File: src/rtl/pc_fetch_unit_if.sv
// pc_fetch_unit_if
//   Instruction-memory port between the fetch unit (master) and the
//   instruction memory (slave).
//
//   Handshake: a request transfers on a rising edge where imem_req_valid
//   and imem_req_ready are both 1. While valid is high and ready is low,
//   the master holds imem_req_addr stable and keeps valid asserted.
//   imem_rsp_valid is a one-cycle strobe qualifying imem_rsp_data. The
//   memory returns it no earlier than the cycle after the request
//   transferred. The response carries no ready because the master is
//   always able to take it.
//
//   Signals:
//     imem_req_valid  master->slave  fetch request valid
//     imem_req_addr   master->slave  fetch address (word aligned)
//     imem_req_ready  slave->master  memory accepts the request this cycle
//     imem_rsp_valid  slave->master  instruction word valid this cycle
//     imem_rsp_data   slave->master  returned instruction word
interface pc_fetch_unit_if;
    logic        imem_req_valid;
    logic [31:0] imem_req_addr;
    logic        imem_req_ready;
    logic        imem_rsp_valid;
    logic [31:0] imem_rsp_data;

    modport master (
        output imem_req_valid,
        output imem_req_addr,
        input  imem_req_ready,
        input  imem_rsp_valid,
        input  imem_rsp_data
    );

    modport slave (
        input  imem_req_valid,
        input  imem_req_addr,
        output imem_req_ready,
        output imem_rsp_valid,
        output imem_rsp_data
    );
endinterface

File: src/rtl/pc_fetch_unit.sv
// pc_fetch_unit
//   Owns the architectural PC of the single-cycle RV32I core. It fetches
//   one instruction per PC over the imem port, holds the returned word for
//   decode until the core pulses advance, and then selects the next PC.
//   A misaligned next PC freezes the unit in a sticky trap state until
//   reset.
//
//   Ports:
//     clk, rst         clock; synchronous active-high reset
//     imem             instruction-memory port (master side)
//     pc_control       next-PC select: 00/11 pc+4, 01 branch, 10 jump
//     branch_target    taken-branch address
//     jump_target      JAL/JALR address
//     advance          core finished the presented instruction (EXEC only)
//     pc               current PC register
//     instr            captured instruction word
//     instr_valid      instr belongs to the instruction at pc
//     misaligned_trap  sticky: a selected next PC was not word aligned
//     retired_count    accepted advance pulses, wraps modulo 2^32
//     dbg_state        FSM state: 0 IDLE, 1 REQ, 2 WAIT, 3 EXEC, 4 TRAP
//
//   RESET_PC must be word aligned.
module pc_fetch_unit #(
    parameter logic [31:0] RESET_PC = 32'h0000_0000
) (
    input  logic                   clk,
    input  logic                   rst,
    pc_fetch_unit_if.master        imem,
    input  logic [1:0]             pc_control,
    input  logic [31:0]            branch_target,
    input  logic [31:0]            jump_target,
    input  logic                   advance,
    output logic [31:0]            pc,
    output logic [31:0]            instr,
    output logic                   instr_valid,
    output logic                   misaligned_trap,
    output logic [31:0]            retired_count,
    output logic [2:0]             dbg_state
);

    typedef enum logic [2:0] {
        S_IDLE = 3'd0,
        S_REQ  = 3'd1,
        S_WAIT = 3'd2,
        S_EXEC = 3'd3,
        S_TRAP = 3'd4
    } state_t;

    state_t      state_q, state_d;
    logic [31:0] pc_q, pc_d;
    logic [31:0] instr_q, instr_d;
    logic        trap_q, trap_d;
    logic [31:0] retired_q, retired_d;
    logic [31:0] next_pc;

    // Next-PC select. The reserved code 11 falls through to sequential.
    always_comb begin
        next_pc = pc_q + 32'd4;
        case (pc_control)
            2'b01:   next_pc = branch_target;
            2'b10:   next_pc = jump_target;
            default: next_pc = pc_q + 32'd4;
        endcase
    end

    always_comb begin
        state_d   = state_q;
        pc_d      = pc_q;
        instr_d   = instr_q;
        trap_d    = trap_q;
        retired_d = retired_q;

        case (state_q)
            S_IDLE: begin
                state_d = S_REQ;
            end
            S_REQ: begin
                if (imem.imem_req_ready) begin
                    state_d = S_WAIT;
                end
            end
            S_WAIT: begin
                // Responses are only captured here; strays in any other
                // state are dropped.
                if (imem.imem_rsp_valid) begin
                    instr_d = imem.imem_rsp_data;
                    state_d = S_EXEC;
                end
            end
            S_EXEC: begin
                if (advance) begin
                    retired_d = retired_q + 32'd1;
                    // A misaligned target counts as retired but leaves pc
                    // pointing at the instruction that produced it.
                    if (next_pc[1:0] != 2'b00) begin
                        trap_d  = 1'b1;
                        state_d = S_TRAP;
                    end else begin
                        pc_d    = next_pc;
                        state_d = S_REQ;
                    end
                end
            end
            S_TRAP: begin
                state_d = S_TRAP;
            end
            default: begin
                state_d = S_IDLE;
            end
        endcase
    end

    always_ff @(posedge clk) begin
        if (rst) begin
            state_q   <= S_IDLE;
            pc_q      <= RESET_PC;
            instr_q   <= 32'd0;
            trap_q    <= 1'b0;
            retired_q <= 32'd0;
        end else begin
            state_q   <= state_d;
            pc_q      <= pc_d;
            instr_q   <= instr_d;
            trap_q    <= trap_d;
            retired_q <= retired_d;
        end
    end

    assign imem.imem_req_valid = (state_q == S_REQ);
    assign imem.imem_req_addr  = pc_q;

    assign pc              = pc_q;
    assign instr           = instr_q;
    assign instr_valid     = (state_q == S_EXEC);
    assign misaligned_trap = trap_q;
    assign retired_count   = retired_q;
    assign dbg_state       = state_q;

endmodule

File: src/flat_wrapper.sv
// flat-port wrapper written by rule: the top's interface ports become plain ports
module pc_fetch_unit_flat 
#(
    parameter logic [31:0] RESET_PC = 32'h0000_0000
)
  (clk, rst, pc_control, branch_target, jump_target, advance, pc, instr, instr_valid, misaligned_trap, retired_count, dbg_state, imem_imem_req_valid, imem_imem_req_addr, imem_imem_req_ready, imem_imem_rsp_valid, imem_imem_rsp_data);
  pc_fetch_unit_if imem_i ();
  input  logic clk;
  input  logic rst;
  input  logic [1:0] pc_control;
  input  logic [31:0] branch_target;
  input  logic [31:0] jump_target;
  input  logic advance;
  output logic [31:0] pc;
  output logic [31:0] instr;
  output logic instr_valid;
  output logic misaligned_trap;
  output logic [31:0] retired_count;
  output logic [2:0] dbg_state;
  output wire logic [$bits(imem_i.imem_req_valid)-1:0] imem_imem_req_valid;
  output wire logic [$bits(imem_i.imem_req_addr)-1:0] imem_imem_req_addr;
  input wire logic [$bits(imem_i.imem_req_ready)-1:0] imem_imem_req_ready;
  input wire logic [$bits(imem_i.imem_rsp_valid)-1:0] imem_imem_rsp_valid;
  input wire logic [$bits(imem_i.imem_rsp_data)-1:0] imem_imem_rsp_data;
  assign imem_imem_req_valid = imem_i.imem_req_valid;
  assign imem_imem_req_addr = imem_i.imem_req_addr;
  assign imem_i.imem_req_ready = imem_imem_req_ready;
  assign imem_i.imem_rsp_valid = imem_imem_rsp_valid;
  assign imem_i.imem_rsp_data = imem_imem_rsp_data;
  pc_fetch_unit #(.RESET_PC(RESET_PC)) u_core (.clk(clk), .rst(rst), .imem(imem_i), .pc_control(pc_control), .branch_target(branch_target), .jump_target(jump_target), .advance(advance), .pc(pc), .instr(instr), .instr_valid(instr_valid), .misaligned_trap(misaligned_trap), .retired_count(retired_count), .dbg_state(dbg_state));
endmodule
File: config.mk
export PLATFORM = asap7
export DESIGN_NAME = pc_fetch_unit_flat
export DESIGN_NICKNAME = d
export VERILOG_FILES = /design/src/rtl/pc_fetch_unit_if.sv /design/src/rtl/pc_fetch_unit.sv /design/src/flat_wrapper.sv
export SDC_FILE = /design/constraint.sdc
export NUM_CORES = 1
export LEC_CHECK = 0
export BUFFER_PORTS_ARGS = -buffer_cell BUFx2_ASAP7_75t_R
export CAP_MARGIN = 25
export CELL_PAD_IN_SITES_DETAIL_PLACEMENT = 1
export CELL_PAD_IN_SITES_GLOBAL_PLACEMENT = 1
export CORE_UTILIZATION = 34
export CORNER = BC
export DETAILED_ROUTE_END_ITERATION = 12
export PLACE_DENSITY = 0.84
export SLEW_MARGIN = 10
export SYNTH_ARGS = -nofsm -noshare
export SYNTH_HDL_FRONTEND = slang
export SYNTH_SLANG_ARGS = --single-unit
File: constraint.sdc
# times in ps, capacitances in fF
create_clock -name clk -period 250 [get_ports clk]
set_input_delay 62.5 -clock clk [delete_from_list [all_inputs] [get_ports clk]]
set_output_delay 62.5 -clock clk [all_outputs]
set_load 1 [all_outputs]
## Yosys cells after proc, flatten, opt, wreduce, memory -nomap -nowiden

Cells that the tools add are included.

- Multiplexer cells: 6
- Eq/ne operators: 9
- Reduce and logical (&&, ||, !) cells: 7
- Bitwise gates (word level): 1
- Add/sub/neg operators: 2

Operators by type and width:

| kind | number |
|---|---|
| $pmux 32 s2 | 1 |
| $add 32x1->32 const B | 1 |
| $add 32x3->32 const B | 1 |
| $pmux 3 s5 | 1 |
| $mux 3 | 4 |
| $reduce_and 3->1 | 3 |
| $eq 3x2->1 const B | 2 |
| $ne 2x2->1 const B | 2 |
| $reduce_and 2->1 | 2 |
| $eq 3x1->1 const B | 1 |
| $eq 3x3->1 const B | 1 |
| $logic_not 3->1 | 1 |
| $eq 2x1->1 const B | 1 |
| $eq 2x2->1 const B | 1 |
| $ne 2x1->1 const B | 1 |
| $reduce_bool 2->1 | 1 |
| $not 1->1 | 1 |

- Output and inout port bits: 134
- Flip-flop bits (word level): 100

## Longest topological paths before layout

Gate-level depths: netlist of the first run.

- Word-level depth: 6
- Depth in mapped cells: 8
- Gate-level depth less buffers: 6

## Worst setup path after synthesis of the first run

OpenSTA, ideal clock, no wires.

- Path kind: input-to-reg
- Start point: input advance
- End point: register u_core.retired_q[18] (netlist: u_core.retired_count[18])
- Cell stages on the path: 7
- Path slack: -4.7 ps
- Setup time: 15.2 ps
- Arrival: 239.5 ps
- Required time: 234.8 ps
- Cell sequence: INVx1 -> OR5x2 -> OR5x1 -> BUFx3 -> OR5x1 -> OAI21x1 -> AND3x2

- Cells in the longest elaborated chain, start to end: 1

RTL lines:

| item | line | source |
|---|---|---|
| start, declared | flat_wrapper.sv:13 | `input logic advance;` |
| $reduce_and 2->1 (no source line) | n/a |  |
| end signal, assigned | pc_fetch_unit.sv:125 | `retired_q <= retired_d;` |
| end, declared | pc_fetch_unit.sv:53 | `logic [31:0] retired_q, retired_d;` |

Every way passes these cells.
A chain may end at the register's enable or synchronous reset.

## Final worst setup path of the first run

- Start point: register u_core.state_q[2] (netlist: u_core.dbg_state[2])
- End point: register u_core.retired_q[28] (netlist: u_core.retired_count[28])

- Cells in the longest elaborated chain, start to end: 2

RTL lines:

| item | line | source |
|---|---|---|
| start, declared | pc_fetch_unit.sv:49 | `state_t state_q, state_d;` |
| start signal, assigned | pc_fetch_unit.sv:121 | `state_q <= state_d;` |
| $eq 3x2->1 | pc_fetch_unit.sv:73 | `case (state_q)` |
| $reduce_and 2->1 (no source line) | n/a |  |

Every way passes these cells.

==> results.sh, run 1 <==
export IMPL_finalHoldViolCount=0
export IMPL_synth_yosys_warnings=1
export IMPL_crit_slowest_cell="OR5x1"
export IMPL_nets=988
export IMPL_io_buffers=236
export IMPL_grt_use_total_pct=8.38
export IMPL_synthAdderAreaFrac_pct=0
export IMPL_rrSetupSlack_ps=15
export IMPL_synth_area_leaders="DFFHQNx1, BUFx2, INVx1, NAND2x1, OA211x2"
export IMPL_hold_depth=3
export IMPL_cts_tree="built"
export IMPL_yosysMostFrequentCell="INVx1"
export IMPL_start_kind="flip-flop"
export IMPL_ant_nets=0
export IMPL_synth_xor_area_share_pct=3.39
export IMPL_clockRootBuffer="BUFx4"
export IMPL_core_um2=233
export IMPL_pin_count=237
export IMPL_rows=56
export IMPL_cts_htree_levels=3
export IMPL_crit_cells=6
export IMPL_antenna_cells=0
export IMPL_critPathArrivalTime_ps=278
export IMPL_p_per_area_nw_per_um2=11600
export IMPL_worstPathCellList="INVx3 -> OR5x2 -> OR5x1 -> OR4x1 -> OAI21x1 -> AND3x2"
export IMPL_gp_congestion=0.554
export IMPL_drv_cap=0
export IMPL_skew_ps=4.34
export IMPL_reg2reg_depth=6
export IMPL_synth_compound_area_share_pct=23.2
export IMPL_crit_family="simple AND/OR/NAND/NOR gates"
export IMPL_area_growth_pct=26.5
export IMPL_synth_flop_cell="DFFHQNx1"
export IMPL_overflow=0
export IMPL_clock_fmax_mhz=4260
export IMPL_cts_setup_buffers=0
export IMPL_vias=6711
export IMPL_yosys_area_share_simple_pct=24.4
export IMPL_status="completed"
export IMPL_vdd_ir_drop_max_mv=4.51
export IMPL_path_class="flip-flop to flip-flop"
export IMPL_fin_crit_ps=235
export IMPL_clkSlewWorstSetupHoldPaths_ps=24
export IMPL_hold_path_end="u_core.imem.imem_req_addr[10]"
export IMPL_avgRoutedWirePerCell_um=2.13
export IMPL_slew_headroom_pct=78.4
export IMPL_synth_nets=775
export IMPL_placedCellCount=986
export IMPL_crit_required_ps=294
export IMPL_grt_pass1_vias=6683
export IMPL_post_synth_top_area_cell="DFFHQNx1"
export IMPL_synth_common_cells="INVx1, DFFHQNx1, BUFx2"
export IMPL_cts_sink_count=100
export IMPL_drt_pre_antenna_iters=4
export IMPL_routed_wirelength_um=2140
export IMPL_tightest_slew_ps=69.2
export IMPL_hold_class="input pin to flip-flop"
export IMPL_die_h_um=17.4
export IMPL_clkLatencyLatePin_ps=51
export IMPL_die_area_um2=304
export IMPL_start_util_pct=34.8
export IMPL_path_max_fanout=6
export IMPL_dp_hpwl_um=1690
export IMPL_worst_path_buf_inv=1
export IMPL_syn_cell_area_um2=80.9
export IMPL_ys_seq_elements=100
export IMPL_rr_startpoint="u_core.dbg_state[2]"
export IMPL_worst_setup_path_end_kind="flip-flop"
export IMPL_r2r_end="u_core.retired_count[28]"
export IMPL_cpPeakStageDelay_ps=47
export IMPL_async_flop_share_pct=0
export IMPL_synthCells=672
export IMPL_yosysUniqueCellTypes=38
export IMPL_die_x_um=17.4
export IMPL_fin_crit_sh_pct=93.9
export IMPL_m2Wirelength_um=810
export IMPL_drive_gt1_share_pct=47.8
export IMPL_synth_comb_area_leader="simple AND/OR/NAND/NOR gates"
export IMPL_first_iter_violations=132
export IMPL_rsz0062_at_grt="false"
export IMPL_hold_slack_ps=27.8
export IMPL_ctsHoldBuffers=0
export IMPL_hp_start="branch_target[10]"
export IMPL_numCtsBuffers=9
export IMPL_syn_avg_cell_area_um2=0.120
export IMPL_drv_slew=0
export IMPL_grt_pass1_wl_um=3300
export IMPL_m3_wirelength_um=1010
export IMPL_drc_errors=0
export IMPL_cts_repair_resized=0
export IMPL_m4RoutedLength_um=199
export IMPL_p_leak_nw=67.8
export IMPL_cts_buffer_depth=2
export IMPL_finalNonFillerCells=1002
export IMPL_yosysSeqAreaShare_pct=36.0
export IMPL_setup_viol=0
export IMPL_synth_top_area_share_pct=36.0
export IMPL_vias_per_cell=6.70
export IMPL_grt_max_degree=47
[routing by layer]
layer | track usage [%] | part of all wire (%) | vias up
M2 | 17.6 | 38 | 3542
M5 | 3.06 | 5.4 | 0
M4 | 3.40 | 9.3 | 135
M3 | 16.8 | 47 | 356
M1 | - | - | 2678
M6 | 0 | 0 | 0
M7 | 0 | 0 | -
[worst min-delay path, cell delays in order]
cell	delay, ps
BUFx2	11
AOI22x1	7
AOI221x1	10
[final cells by class]
class	instances	area (um2)
fillers	1609	130
clock buffers	10	1.36
clock inverters	6	1.24
well taps	112	3.27
flip-flops and latches	100	29.2
multi-input cells	385	41.2
repair buffers	277	21.1
inverters	112	4.94
[cells in the final DEF (no fill, tap or decap), drive strengths merged, types with 16 or more instances in the layout]
| cell type | Yosys | layout |
|---|---|---|
| AND2 | 19 | 19 |
| AND3 | 25 | 25 |
| AO21 | 22 | 22 |
| BUF | 75 | 287 |
| DFFHQN | 100 | 100 |
| INV | 112 | 115 |
| NAND2 | 55 | 55 |
| NOR2 | 17 | 17 |
| OA21 | 22 | 22 |
| OA211 | 41 | 41 |
| OR2 | 19 | 19 |
| OR3 | 37 | 37 |
| OR4 | 24 | 24 |
| XNOR2 | 16 | 16 |
[flip-flops by register name (all words and copies together) (netlist names)]
register	flops
u_core.instr	32
u_core.retired_count	32
u_core.imem.imem_req_addr	32
u_core.misaligned_trap	1
u_core.dbg_state	3
[kinds of logic after synthesis]
logic type | Yosys count
AOI/OAI and AO/OA | 156
xor gates and xnor gates | 17
buffers and inverters | 187
DFF | 100
and+or+nand+nor | 212
[report_power, final]
group	total (mW)	switching, mW	internal, mW
Combinational	0.161	0.0777	0.0835
Sequential	0.624	0.00838	0.616
Clock	0.403	0.242	0.161
Total	1.19	0.328	0.860
[metrics by stage]
stage          utilization (%)  power [mW]  setup slack (ps)  area [um2]  TNS, ps
5_1_grt                   44.0        1.22              8.39         102        0
6_report                  44.0        1.19              15.4         102        0
3_5_place_dp              42.9       0.811             -11.7        99.8    -67.8
4_1_cts                   44.0        1.20              15.0         102        0
3_3_place_gp              42.9       0.809             -10.5        99.8    -53.0
2_1_floorplan                -       0.746             0.978        80.9        0
[how the worst max path moves through the flow]
stage          slack (ps)                        to                 from
6_report               15  u_core.retired_count[28]  u_core.dbg_state[2]
5_1_grt                 8               instr_valid  u_core.dbg_state[0]
4_1_cts                15  u_core.retired_count[28]  u_core.dbg_state[2]
3_5_place_dp          -12  u_core.retired_count[28]              advance
3_3_place_gp          -11  u_core.retired_count[28]              advance
2_1_floorplan           1  u_core.retired_count[18]              advance
(Power assumes the default switching activity.)
==> inputs of run 2 (changes only) <==
Settings changed: PLACE_DENSITY 0.84 to default, PLACE_DENSITY_LB_ADDON from default to 0.1.
==> run 2 against run 1 <==
  * Register-to-register slack worse by 2 ps
  * Critical path depth unchanged
  * Sequential share of layout area increased by 0.13 points
  * Clock power is 4% lower
  * Largest power group unchanged
==> results.sh, run 2 (synthesis results as in run 1) <==
export IMPL_crit_required_ps=293
export IMPL_clockRootBuffer="BUFx4"
export IMPL_skew_ps=3.94
export IMPL_vias_per_cell=6.77
export IMPL_gp_congestion=0.548
export IMPL_first_iter_violations=133
export IMPL_drive_gt1_share_pct=47.8
export IMPL_hold_slack_ps=28.4
export IMPL_overflow=0
export IMPL_die_x_um=17.4
export IMPL_nets=990
export IMPL_crit_family="simple AND/OR/NAND/NOR gates"
export IMPL_clkLatencyLatePin_ps=51
export IMPL_layout_common_cells="BUFx2, INVx1, DFFHQNx1"
export IMPL_routed_wirelength_um=2230
export IMPL_core_um2=233
export IMPL_drc_errors=0
export IMPL_cts_tree="built"
export IMPL_die_area_um2=304
export IMPL_clock_fmax_mhz=4230
export IMPL_grt_max_degree=58
export IMPL_crit_slowest_cell="OR5x1"
export IMPL_p_per_area_nw_per_um2=11500
export IMPL_die_h_um=17.4
export IMPL_area_growth_pct=25.9
export IMPL_hold_class="input pin to flip-flop"
export IMPL_p_total_mw=1.17
export IMPL_start_util_pct=34.8
export IMPL_drt_pre_antenna_iters=3
export IMPL_layout_commonest_cell="BUFx2"
export IMPL_antenna_cells=0
export IMPL_cpPeakStageDelay_ps=48
export IMPL_drv_cap=0
export IMPL_drv_slew=0
export IMPL_numCtsBuffers=9
export IMPL_hold_depth=3
export IMPL_fin_crit_sh_pct=94.6
export IMPL_ant_nets=0
export IMPL_start_kind="flip-flop"
export IMPL_worstPathCellList="INVx3 -> OR5x2 -> OR5x1 -> OR4x1 -> OAI21x1 -> AND3x2"
export IMPL_cts_htree_levels=3
export IMPL_critPathArrivalTime_ps=280
export IMPL_worst_setup_path_end_kind="flip-flop"
export IMPL_dp_hpwl_um=1730
export IMPL_avgRoutedWirePerCell_um=2.22
export IMPL_ctsHoldBuffers=0
export IMPL_fin_crit_ps=237
export IMPL_multi_input_area_um2=41.2
export IMPL_fillers=1602
export IMPL_cts_buffer_depth=2
export IMPL_grt_pass1_vias=7004
export IMPL_clkSlewWorstSetupHoldPaths_ps=23
export IMPL_vdd_ir_drop_max_mv=3.02
export IMPL_grt_use_total_pct=8.75
export IMPL_status="completed"
export IMPL_seq_area_um2=29.2
export IMPL_setup_viol=0
export IMPL_vias=6787
export IMPL_rows=56
export IMPL_slew_headroom_pct=73.2
export IMPL_cts_repair_resized=0
export IMPL_rsz0062_at_grt="false"
export IMPL_cts_sink_count=100
export IMPL_cts_setup_buffers=0
export IMPL_path_class="flip-flop to flip-flop"
export IMPL_reg2reg_depth=6
export IMPL_p_leak_nw=68.2
export IMPL_finalHoldViolCount=0
export IMPL_worst_path_buf_inv=1
export IMPL_pin_count=237
export IMPL_io_buffers=236
export IMPL_crit_cells=6
export IMPL_grt_pass1_wl_um=3420
export IMPL_tightest_slew_ps=85.9
export IMPL_path_max_fanout=6
-- run 2: worst register-to-register path: stages (launching register included) --
cell	delay, ps
DFFHQNx1	46
INVx3	9
OR5x2	41
OR5x1	48
OR4x1	47
OAI21x1	17
AND3x2	21
-- run 2: layout make-up --
type	instances	share of cell area, %
clock buffers	11	1.45
clock inverters	4	0.358
inverters	112	4.85
multi-input cells	385	40.5
flip-flops and latches	100	28.6
well taps	112	3.21
repair buffers	279	21.0
-- run 2: final timing paths --
check | slack (ps) | to | from
max reg2reg | 13 | u_core.retired_count[28] | u_core.dbg_state[2]
min | 28 | u_core.imem.imem_req_addr[4] | branch_target[4]
max | 13 | u_core.retired_count[28] | u_core.dbg_state[2]
min reg2reg | 41 | u_core.retired_count[30] | u_core.retired_count[30]
-- run 2: where the power goes --
| part | internal (mW) | switching, mW | leakage [nW] | total (mW) |
|---|---|---|---|---|
| registers | 0.616 | 0.00811 | 16.5 | 0.624 |
| logic | 0.0844 | 0.0792 | 50.2 | 0.164 |
| clock network | 0.161 | 0.227 | 1.51 | 0.388 |
-- run 2: through the flow --
step | std cells | cell area, um2 | worst slack, ps | TNS [ps] | util (%)
5_1_grt | 1003 | 102 | 7.64 | 0 | 43.8
4_1_cts | 1003 | 102 | 14.4 | 0 | 43.8
6_report | 1003 | 102 | 13.4 | 0 | 43.8
3_3_place_gp | 988 | 100 | -10.3 | -71.1 | 43.0
2_1_floorplan | 672 | 80.9 | 0.978 | 0 | -
3_5_place_dp | 988 | 100 | -13.0 | -101 | 43.0
-- run 2: routing by layer --
metal / wire length [um] / up-vias / global-route usage, % / share of wire [%]
M5: 106 / 0 / 2.87 / 4.8
M4: 191 / 130 / 3.53 / 8.6
M1: - / 2680 / - / -
M7: 0 / - / 0 / 0
M3: 1050 / 385 / 17.9 / 47
M2: 880 / 3592 / 18.3 / 39
M6: 0 / 0 / 0 / 0
==> inputs of run 3 (changes only) <==
Settings changed: CORE_UTILIZATION 34 to 35, CTS_BUF_LIST from default to BUFx2_ASAP7_75t_R BUFx4_ASAP7_75t_R BUFx8_ASAP7_75t_R.
==> run 3 against run 2 <==
  * Sequential share of layout area rose by 0.099 points
  * Global-route usage rose by 0.058 points
  * Register-to-register slack got worse by 2 ps
  * Fmax fell by 0.89%
  * Via count fell by 1.8%
  * Worst hold slack got worse by 0.14 ps
  * Setup slack got worse by 2.1 ps
==> results.sh, run 3 (synthesis results as in run 1) <==
export IMPL_fin_crit_sh_pct=95.5
export IMPL_post_route_util_pct=44.3
export IMPL_cts_repair_resized=0
export IMPL_clock_fmax_mhz=4190
export IMPL_finalInstanceArea_um2=102
export IMPL_start_kind="flip-flop"
export IMPL_avgRoutedWirePerCell_um=2.20
export IMPL_m2Wirelength_um=839
export IMPL_clkLatencyLatePin_ps=52
export IMPL_drc_errors=0
export IMPL_path_max_fanout=9
export IMPL_die_h_um=17.2
export IMPL_crit_family="simple AND/OR/NAND/NOR gates"
export IMPL_m3_wirelength_um=1080
export IMPL_antenna_cells=0
export IMPL_cts_sink_count=100
export IMPL_hold_class="input pin to flip-flop"
export IMPL_path_class="flip-flop to flip-flop"
export IMPL_die_area_um2=296
export IMPL_die_x_um=17.2
export IMPL_vdd_ir_drop_max_mv=3.57
export IMPL_layout_commonest_cell="BUFx2"
export IMPL_first_iter_violations=108
export IMPL_drv_slew=0
export IMPL_grt_pass1_wl_um=3410
export IMPL_ctsHoldBuffers=0
export IMPL_tightest_slew_ps=70.0
export IMPL_worst_setup_path_end_kind="flip-flop"
export IMPL_hp_start="branch_target[4]"
export IMPL_gp_congestion=0.537
export IMPL_cpPeakStageDelay_ps=46
export IMPL_area_growth_pct=25.5
export IMPL_worst_path_buf_inv=2
export IMPL_finalHoldViolCount=0
export IMPL_cts_buffer_depth=2
export IMPL_finalNonFillerCells=1000
export IMPL_fillers=1604
export IMPL_core_um2=229
export IMPL_numCtsBuffers=9
export IMPL_crit_slowest_cell="DFFHQNx1"
export IMPL_setup_viol=0
export IMPL_grt_pass1_vias=7030
export IMPL_vias_per_cell=6.67
export IMPL_clkSlewWorstSetupHoldPaths_ps=24
export IMPL_dpl_cell_area_um2=99.8
export IMPL_status="completed"
export IMPL_crit_required_ps=292
export IMPL_ant_nets=0
export IMPL_drive_gt1_share_pct=47.6
export IMPL_start_util_pct=35.3
export IMPL_critPathArrivalTime_ps=281
export IMPL_rows=56
export IMPL_pin_count=237
export IMPL_drt_pre_antenna_iters=3
export IMPL_dp_hpwl_um=1730
export IMPL_m4RoutedLength_um=166
export IMPL_rr_startpoint="u_core.dbg_state[2]"
export IMPL_clockRootBuffer="BUFx4"
export IMPL_grt_max_degree=46
export IMPL_worstPathCellList="INVx3 -> OR5x2 -> BUFx3 -> OR4x2 -> OR5x1 -> XNOR2x2 -> AND2x2"
export IMPL_p_per_area_nw_per_um2=11100
export IMPL_cts_htree_levels=3
export IMPL_drv_cap=0
export IMPL_p_leak_nw=67.4
export IMPL_crit_start="u_core.dbg_state[2]"
export IMPL_vias=6665
export IMPL_nets=986
export IMPL_skew_ps=4.53
export IMPL_fin_crit_ps=239
export IMPL_grt_use_total_pct=8.81
export IMPL_overflow=0
export IMPL_cts_setup_buffers=0
export IMPL_placedCellCount=984
export IMPL_slew_headroom_pct=78.1
export IMPL_rsz0062_at_grt="false"
export IMPL_cts_tree="built"
export IMPL_routed_wirelength_um=2200
export IMPL_io_buffers=236
export IMPL_layout_common_cells="BUFx2, INVx1, DFFHQNx1"
-- run 3: final cells by class --
type	count	area, um2	share of cell area [%]
Multi-Input combinational cell	385	41.2	40.6
Sequential cell	100	29.2	28.7
Clock inverter	6	0.787	0.775
Timing Repair Buffer	275	21.1	20.8
Clock buffer	10	0.991	0.976
Inverter	112	4.94	4.87
Tap cell	112	3.27	3.22
-- run 3: path summary, 6_finish.rpt --
| path | to | slack (ps) | cells after the start |
|---|---|---|---|
| worst min register to register | u_core.retired_count[30] | 39 | 1 |
| worst max register to register | u_core.retired_count[21] | 11 | 7 |
| worst min-delay path | u_core.imem.imem_req_addr[4] | 28 | 3 |
| worst max-delay path | u_core.retired_count[21] | 11 | 7 |
-- run 3: report_power, final --
| group | internal (mW) | switching [mW] |
|---|---|---|
| sequential | 0.616 | 0.00836 |
| combinational | 0.0843 | 0.0791 |
| clock | 0.111 | 0.232 |
| total | 0.811 | 0.320 |
-- run 3: worst register-to-register path, delay by kind of cell, from the launching register on --
family                 cells  stage delay (ps)
AND/OR/NAND/NOR            4              138
flip-flops                 1               46
buffers and inverters      2               25
XOR/XNOR                   1               22
-- run 3: routing by layer --
| layer | share of wire [%] | track usage [%] |
|---|---|---|
| M7 | 0 | 0 |
| M6 | 0 | 0 |
| M5 | 5.4 | 3.15 |
| M4 | 7.5 | 3.37 |
| M3 | 49 | 18.2 |
| M2 | 38 | 18.2 |
-- run 3: per-stage QoR --
step / TNS, ps / setup WS (ps) / hold slack (ps) / power, mW
3_5_place_dp: -123 / -13.7 / 39.0 / 0.813
6_report: 0 / 11.3 / 28.3 / 1.13
5_1_grt: 0 / 5.04 / 24.9 / 1.16
4_1_cts: 0 / 12.4 / 26.6 / 1.14
2_1_floorplan: 0 / 0.978 / 37.3 / 0.746
3_3_place_gp: -97.4 / -13.3 / 38.3 / 0.811
